## src/rtl/dma_pkg.sv

```systemverilog
// Shared types and constants for the single-channel DMA bus master.
package dma_pkg;

    localparam int unsigned ADDR_W        = 16;
    localparam int unsigned DATA_W        = 64;
    localparam int unsigned BUF_DEPTH_DEF = 4;
    localparam int unsigned LEN_W_DEF     = 16;

    localparam logic [2:0] ST_IDLE   = 3'd0;
    localparam logic [2:0] ST_REQ    = 3'd1;
    localparam logic [2:0] ST_READ   = 3'd2;
    localparam logic [2:0] ST_RDRAIN = 3'd3;
    localparam logic [2:0] ST_WRITE  = 3'd4;
    localparam logic [2:0] ST_DONE   = 3'd5;

    typedef enum logic [2:0] {
        S_IDLE   = ST_IDLE,
        S_REQ    = ST_REQ,
        S_READ   = ST_READ,
        S_RDRAIN = ST_RDRAIN,
        S_WRITE  = ST_WRITE,
        S_DONE   = ST_DONE
    } state_e;

endpackage

```

## src/rtl/dma_buf.sv

```systemverilog
// Burst buffer: register file with one synchronous write port and one
// combinational read port. Contents are not reset.
module dma_buf
    import dma_pkg::*;
#(
    parameter int unsigned DEPTH = BUF_DEPTH_DEF,
    parameter int unsigned DW    = DATA_W,
    parameter int unsigned IDX_W = $clog2(DEPTH)
) (
    input  logic             clk,
    input  logic             we_i,
    input  logic [IDX_W-1:0] waddr_i,
    input  logic [DW-1:0]    wdata_i,
    input  logic [IDX_W-1:0] raddr_i,
    output logic [DW-1:0]    rdata_o
);

    logic [DW-1:0] mem_q [DEPTH];

    // Capture one word per enabled cycle.
    always_ff @(posedge clk) begin
        if (we_i) begin
            mem_q[waddr_i] <= wdata_i;
        end
    end

    assign rdata_o = mem_q[raddr_i];

endmodule

```

## src/rtl/dma_master.sv

```systemverilog
// Single-channel DMA master: reads bursts of up to BUF_DEPTH words into a
// local buffer and writes them to the destination until the job is done.
module dma_master
    import dma_pkg::*;
#(
    parameter int unsigned BUF_DEPTH = BUF_DEPTH_DEF,
    parameter int unsigned LEN_W     = LEN_W_DEF
) (
    input  logic              clk,
    input  logic              reset_n,
    input  logic              start,
    input  logic [ADDR_W-1:0] src_addr,
    input  logic [ADDR_W-1:0] dst_addr,
    input  logic [LEN_W-1:0]  length,
    output logic              busy,
    output logic              done,
    output logic              err,
    output logic              m_req,
    output logic              m_wr,
    output logic [ADDR_W-1:0] m_addr,
    output logic [DATA_W-1:0] m_dout,
    input  logic              m_grant,
    input  logic [DATA_W-1:0] m_din
);

    localparam int unsigned IDX_W = $clog2(BUF_DEPTH);
    localparam int unsigned CNT_W = IDX_W + 1;

    state_e            state_q, state_d;
    logic [ADDR_W-1:0] src_ptr_q, src_ptr_d;
    logic [ADDR_W-1:0] dst_ptr_q, dst_ptr_d;
    logic [LEN_W-1:0]  rem_q, rem_d;
    logic [CNT_W-1:0]  burst_q, burst_d;
    // Words issued so far in the current READ or WRITE phase.
    logic [CNT_W-1:0]  cnt_q, cnt_d;
    logic              err_q, err_d;
    logic              busy_q, busy_d;
    logic              done_q, done_d;
    logic              m_req_q, m_req_d;
    logic              m_wr_q, m_wr_d;
    logic [ADDR_W-1:0] m_addr_q, m_addr_d;
    logic [DATA_W-1:0] m_dout_q, m_dout_d;

    logic              buf_we;
    logic [IDX_W-1:0]  buf_waddr;
    logic [IDX_W-1:0]  buf_raddr;
    logic [DATA_W-1:0] buf_rdata;
    logic [DATA_W-1:0] wr_word;

    function automatic logic [CNT_W-1:0] clamp_burst(input logic [LEN_W-1:0] rem);
        if (rem < LEN_W'(BUF_DEPTH)) begin
            return CNT_W'(rem);
        end
        return CNT_W'(BUF_DEPTH);
    endfunction

    dma_buf #(
        .DEPTH (BUF_DEPTH),
        .DW    (DATA_W),
        .IDX_W (IDX_W)
    ) u_buf (
        .clk     (clk),
        .we_i    (buf_we),
        .waddr_i (buf_waddr),
        .wdata_i (m_din),
        .raddr_i (buf_raddr),
        .rdata_o (buf_rdata)
    );

    // A one-word burst reads the slot being captured in the same cycle.
    assign wr_word = (buf_we && (buf_waddr == buf_raddr)) ? m_din : buf_rdata;

    // Buffer port steering: capture read data one cycle behind each issue.
    always_comb begin
        buf_we    = 1'b0;
        buf_waddr = '0;
        buf_raddr = IDX_W'(cnt_q);
        if (state_q == S_READ) begin
            buf_we    = m_grant && (cnt_q >= CNT_W'(2));
            buf_waddr = IDX_W'(cnt_q - CNT_W'(2));
        end else if (state_q == S_RDRAIN) begin
            buf_we    = m_grant;
            buf_waddr = IDX_W'(cnt_q - CNT_W'(1));
            buf_raddr = '0;
        end
    end

    // Next-state and next-output logic.
    always_comb begin
        state_d   = state_q;
        src_ptr_d = src_ptr_q;
        dst_ptr_d = dst_ptr_q;
        rem_d     = rem_q;
        burst_d   = burst_q;
        cnt_d     = cnt_q;
        err_d     = err_q;
        m_wr_d    = 1'b0;
        m_addr_d  = '0;
        m_dout_d  = '0;

        case (state_q)
            S_IDLE: begin
                if (start) begin
                    err_d = 1'b0;
                    if (length != '0) begin
                        state_d   = S_REQ;
                        src_ptr_d = src_addr;
                        dst_ptr_d = dst_addr;
                        rem_d     = length;
                    end else begin
                        state_d = S_DONE;
                    end
                end
            end
            S_REQ: begin
                if (m_grant) begin
                    state_d   = S_READ;
                    burst_d   = clamp_burst(rem_q);
                    m_addr_d  = src_ptr_q;
                    src_ptr_d = src_ptr_q + ADDR_W'(1);
                    cnt_d     = CNT_W'(1);
                end
            end
            S_READ: begin
                if (!m_grant) begin
                    err_d   = 1'b1;
                    state_d = S_DONE;
                end else if (cnt_q < burst_q) begin
                    m_addr_d  = src_ptr_q;
                    src_ptr_d = src_ptr_q + ADDR_W'(1);
                    cnt_d     = cnt_q + CNT_W'(1);
                end else begin
                    state_d  = S_RDRAIN;
                    m_addr_d = m_addr_q;
                end
            end
            S_RDRAIN: begin
                if (!m_grant) begin
                    err_d   = 1'b1;
                    state_d = S_DONE;
                end else begin
                    state_d   = S_WRITE;
                    m_wr_d    = 1'b1;
                    m_addr_d  = dst_ptr_q;
                    m_dout_d  = wr_word;
                    dst_ptr_d = dst_ptr_q + ADDR_W'(1);
                    cnt_d     = CNT_W'(1);
                end
            end
            S_WRITE: begin
                if (!m_grant) begin
                    err_d   = 1'b1;
                    state_d = S_DONE;
                end else if (cnt_q < burst_q) begin
                    m_wr_d    = 1'b1;
                    m_addr_d  = dst_ptr_q;
                    m_dout_d  = wr_word;
                    dst_ptr_d = dst_ptr_q + ADDR_W'(1);
                    cnt_d     = cnt_q + CNT_W'(1);
                end else begin
                    rem_d = rem_q - LEN_W'(burst_q);
                    if (rem_d != '0) begin
                        state_d   = S_READ;
                        burst_d   = clamp_burst(rem_d);
                        m_addr_d  = src_ptr_q;
                        src_ptr_d = src_ptr_q + ADDR_W'(1);
                        cnt_d     = CNT_W'(1);
                    end else begin
                        state_d = S_DONE;
                    end
                end
            end
            S_DONE: begin
                state_d = S_IDLE;
            end
            default: begin
                state_d = S_IDLE;
            end
        endcase

        m_req_d = (state_d == S_REQ) || (state_d == S_READ) ||
                  (state_d == S_RDRAIN) || (state_d == S_WRITE);
        busy_d  = (state_d != S_IDLE);
        done_d  = (state_d == S_DONE);
    end

    // State and registered outputs with synchronous active-low reset.
    always_ff @(posedge clk) begin
        if (!reset_n) begin
            state_q   <= S_IDLE;
            src_ptr_q <= '0;
            dst_ptr_q <= '0;
            rem_q     <= '0;
            burst_q   <= '0;
            cnt_q     <= '0;
            err_q     <= 1'b0;
            busy_q    <= 1'b0;
            done_q    <= 1'b0;
            m_req_q   <= 1'b0;
            m_wr_q    <= 1'b0;
            m_addr_q  <= '0;
            m_dout_q  <= '0;
        end else begin
            state_q   <= state_d;
            src_ptr_q <= src_ptr_d;
            dst_ptr_q <= dst_ptr_d;
            rem_q     <= rem_d;
            burst_q   <= burst_d;
            cnt_q     <= cnt_d;
            err_q     <= err_d;
            busy_q    <= busy_d;
            done_q    <= done_d;
            m_req_q   <= m_req_d;
            m_wr_q    <= m_wr_d;
            m_addr_q  <= m_addr_d;
            m_dout_q  <= m_dout_d;
        end
    end

    assign busy   = busy_q;
    assign done   = done_q;
    assign err    = err_q;
    assign m_req  = m_req_q;
    assign m_wr   = m_wr_q;
    assign m_addr = m_addr_q;
    assign m_dout = m_dout_q;

endmodule

```

## config.mk

```make
export PLATFORM = ihp-sg13g2
export DESIGN_NAME = dma_master
export DESIGN_NICKNAME = d
export VERILOG_FILES = /design/src/rtl/dma_pkg.sv /design/src/rtl/dma_buf.sv /design/src/rtl/dma_master.sv
export SDC_FILE = /design/constraint.sdc
export NUM_CORES = 1
export LEC_CHECK = 0
export BUFFER_PORTS_ARGS = -buffer_cell sg13g2_buf_4
export CAP_MARGIN = 20
export CELL_PAD_IN_SITES_DETAIL_PLACEMENT = 0
export CELL_PAD_IN_SITES_GLOBAL_PLACEMENT = 2
export CORE_MARGIN = 20
export CORE_UTILIZATION = 35
export DETAILED_ROUTE_END_ITERATION = 16
export PLACE_DENSITY = 0.68
export SLEW_MARGIN = 40
export SYNTH_ARGS = -nofsm -noshare
export SYNTH_HDL_FRONTEND = slang
export SYNTH_SLANG_ARGS = --single-unit
```

## constraint.sdc

```tcl
create_clock -name clk -period 2.3 [get_ports clk]
set_clock_uncertainty 0.15 [all_clocks]
set_input_delay 0.345 -clock clk [delete_from_list [all_inputs] [get_ports clk]]
set_output_delay 0.345 -clock clk [all_outputs]
set_load 0.1 [all_outputs]
```

==> metrics.yaml <==
cts:
  clock_sinks: 398
  clk_pin_slew_worst_paths_ps: 30
  cts.repair.resized: 0
  cts-root-buf: "buf_16"
  postCtsSetupRepairBufs: 0
  cts_hold_repair.buffers: 0
  clock_tree.buffer_depth: 3
  tritoncts_buffer_count: 59
  htreeDepth: 3
  cts_tree: "built"
  clk_latency_ps: 290
timing:
  worst_slack_ps: 305.1
  finalCritPeriodShare: 0.8673
  finalSetupViolCount: 0
  timing.final.max_slew_violations: 0
  holdWs_ps: 89.24
  finalCriticalPeriod_ps: 1995
  timing.max_slew.rel_slack: 0.7611
  achievable-frequency_mhz: 501.3
  fanout_violations: 0
  setup_total_negative_slack_ps: 0
  hold_violations: 0
  timing_worst_slew_pin_value_ps: 598.9
  grt_setup_unrepaired: "no"
critical_path:
  cp-end-kind: "flop"
  worst_path_max_delay_cell: "o21ai_1"
  critPathArrivalTime_ps: 2010
  worst_path_most_repeated_cell: "nor2_1"
  critPathRequiredTime_ps: 2310
  crit_path_max_fo: 8
  critical_path.cell_chain: "nand2b_1 -> nor2_1 -> nand3_1 -> o21ai_1 -> buf_1 -> nand2_1 -> a22oi_1 -> nor2_1"
  critPathMaxStageDelay_ps: 450
  critPathTopFamily: "simple AND/OR/NAND/NOR gates"
  worst-setup-path-type: "flop to flop"
  critPathBufInv: 1
  critical_path.startpoint_type: "flop"
synth:
  synth_comb_area_leader: "compound AO/OA/AOI/OAI gates"
  ys.warnings.count: 1
  yosys-mux-area-fraction: 0.1306
  yosys_register_bits: 398
  synthSimpleGateAreaFrac: 0.1297
  synth_xor_xnor_area_share: 0.002738
  mappedNetlistArea_sq_mm: 0.03710
  post_synth.cell_area_avg_sq_um: 18.45
  synth_compound_gate_area_share: 0.1341
  syn-instance-count: 2011
  synth-seq-area-share: 0.5255
  synth_cell_types: 42
final_layout:
  fin_util: 0.4296
  finalNetCount: 2734
  insertedDiodeCount: 0
  area_delta_synth_final_pct: 20.89
  multi_input_comb_area_sq_mm: 0.01473
  drive_above_1_share: 0.1216
  layout.cells.most_common_list: "398 x dfrbpq_1, 398 x tiehi, 267 x mux2_1"
  fillCellCount: 6308
  register_area_sq_mm: 0.01950
floorplan:
  well_tap_count: 0
  io_pins: 201
  core.rowCount: 85
  core_region_area_sq_mm: 0.1044
  die_width_um: 365.6
  start_util: 0.3554
  fp.dieArea_sq_mm: 0.1337
  die-height_um: 365.6
routing:
  dr_total_vias: 15141
  wl_per_cell_um: 29.51
  dr.first_iter.drc_count: 646
  drt-pass1-iter-count: 4
  drt-vias-per-instance: 5.772
  wirelength_mm: 77.39
  postRouteAntennaNets: 0
  drc: 0
grt:
  globalRoutemetal4Util: 0
  global_route.overflow_total: 0
  top_usage_layer: "Metal2"
  global_route_wire_length_before_repair_mm: 117.8
  globalRoutemetal2Util: 0.1712
  groute.usage.overall: 0.07481
  grt_antenna_before_repair: 0
  use_metal3: 0.1314
  first_global_vias: 16338
  grt_max_degree: 9
placed_design:
  gp_congestion: 0.4968
  post-place-ws_ps: 169.6
  port-buffer-count: 200
  place.detailed.hpwl_mm: 59.28
pwr:
  vdd.ir_drop.worst_uv: 5675
  leakagePower_nw: 3963
  power_w: 0.01846
  power_density_mw_per_mm2: 411.5
job:
  max-cap-violations: 0
outcome:
  run_status: "complete, no violations"
hold_path:
  hold_path.class: "input pin to flop"
[tightest hold or removal path, delay by kind of cell]
kind / cells / cell delay [ps]
compound gates: 1 / 50
buf+inv: 1 / 60
simple gates: 1 / 40
[cells in the mapped netlist (all sizes together)]
cell / n / area [sq um]
nand2b: 84 / 767.5
nand2: 192 / 1397
or4: 1 / 14.52
a21oi: 199 / 1822
mux2: 267 / 4844
or2: 8 / 72.58
nand4: 12 / 130.6
a22oi: 30 / 325.5
inv: 19 / 105.2
and4: 3 / 45.36
dfrbpq: 398 / 19500
nand3: 23 / 208.7
and3: 9 / 114.3
nor2: 60 / 442.7
a221oi: 81 / 1176
nor4: 23 / 304.8
buf: 280 / 2747
o21ai: 151 / 1370
xor2: 3 / 43.55
and2: 84 / 762.0
xnor2: 4 / 58.06
nor2b: 15 / 150.6
tiehi: 1 / 7.258
nor3: 37 / 350.2
dlygate4sd2: 1 / 14.52
nand3b: 4 / 50.80
a21o: 22 / 281.2
[registers in the layout (all words and copies together) (netlist names), 3 cells and up]
register,flops
dst_ptr_q,16
m_dout,64
m_addr,16
rem_q,16
burst_q,3
cnt_q,3
u_buf.mem_q,256
state_q,3
src_ptr_q,16
[final cells by class]
cell class,instances,area share
clock buffers,65,0.06573
repair buffers,430,0.1043
flip-flops and latches,398,0.4347
clock inverters,1,0.0001618
multi-input cells,1312,0.3284
tie cells,398,0.06439
inverters,19,0.002346
[cell families (layout without fill, tap and decap cells)]
family | Yosys count | count (layout)
and+or+nand+nor | 555 | 555
AOI/OAI and AO/OA | 483 | 483
DFF | 398 | 398
buffers and inverters | 300 | 515
muxes | 267 | 267
xor gates and xnor gates | 7 | 7
other | 1 | 398
[power by group]
part	internal [W]	switching (W)
Combinational	0.000811	0.000944
Sequential	0.0102	0.000247
Clock	0.00411	0.00216
[path summary, 6_finish.rpt]
| kind | to | cells past startpoint | slack, ps | start |
|---|---|---|---|---|
| max | rem_q[4] | 8 | 310 | state_q[2] |
| min | src_ptr_q[0] | 3 | 90 | src_addr[0] |
| max reg2reg | rem_q[4] | 8 | 310 | state_q[2] |
| min reg2reg | rem_q[15] | 2 | 150 | rem_q[15] |
[metrics by stage]
step,instance area (sq um),std cells
3_5_place_dp,41900,2557
5_1_grt,44860,2623
6_report,44860,2623
3_3_place_gp,41900,2557
4_1_cts,44860,2623
2_1_floorplan,39990,2408
[metal layers]
layer / routed length (um) / part of all wire
Metal2: 39500 / 0.51
Metal3: 37130 / 0.48
Metal4: 768 / 0.0099
Metal5: 0 / 0
(Power assumes the default switching activity.)
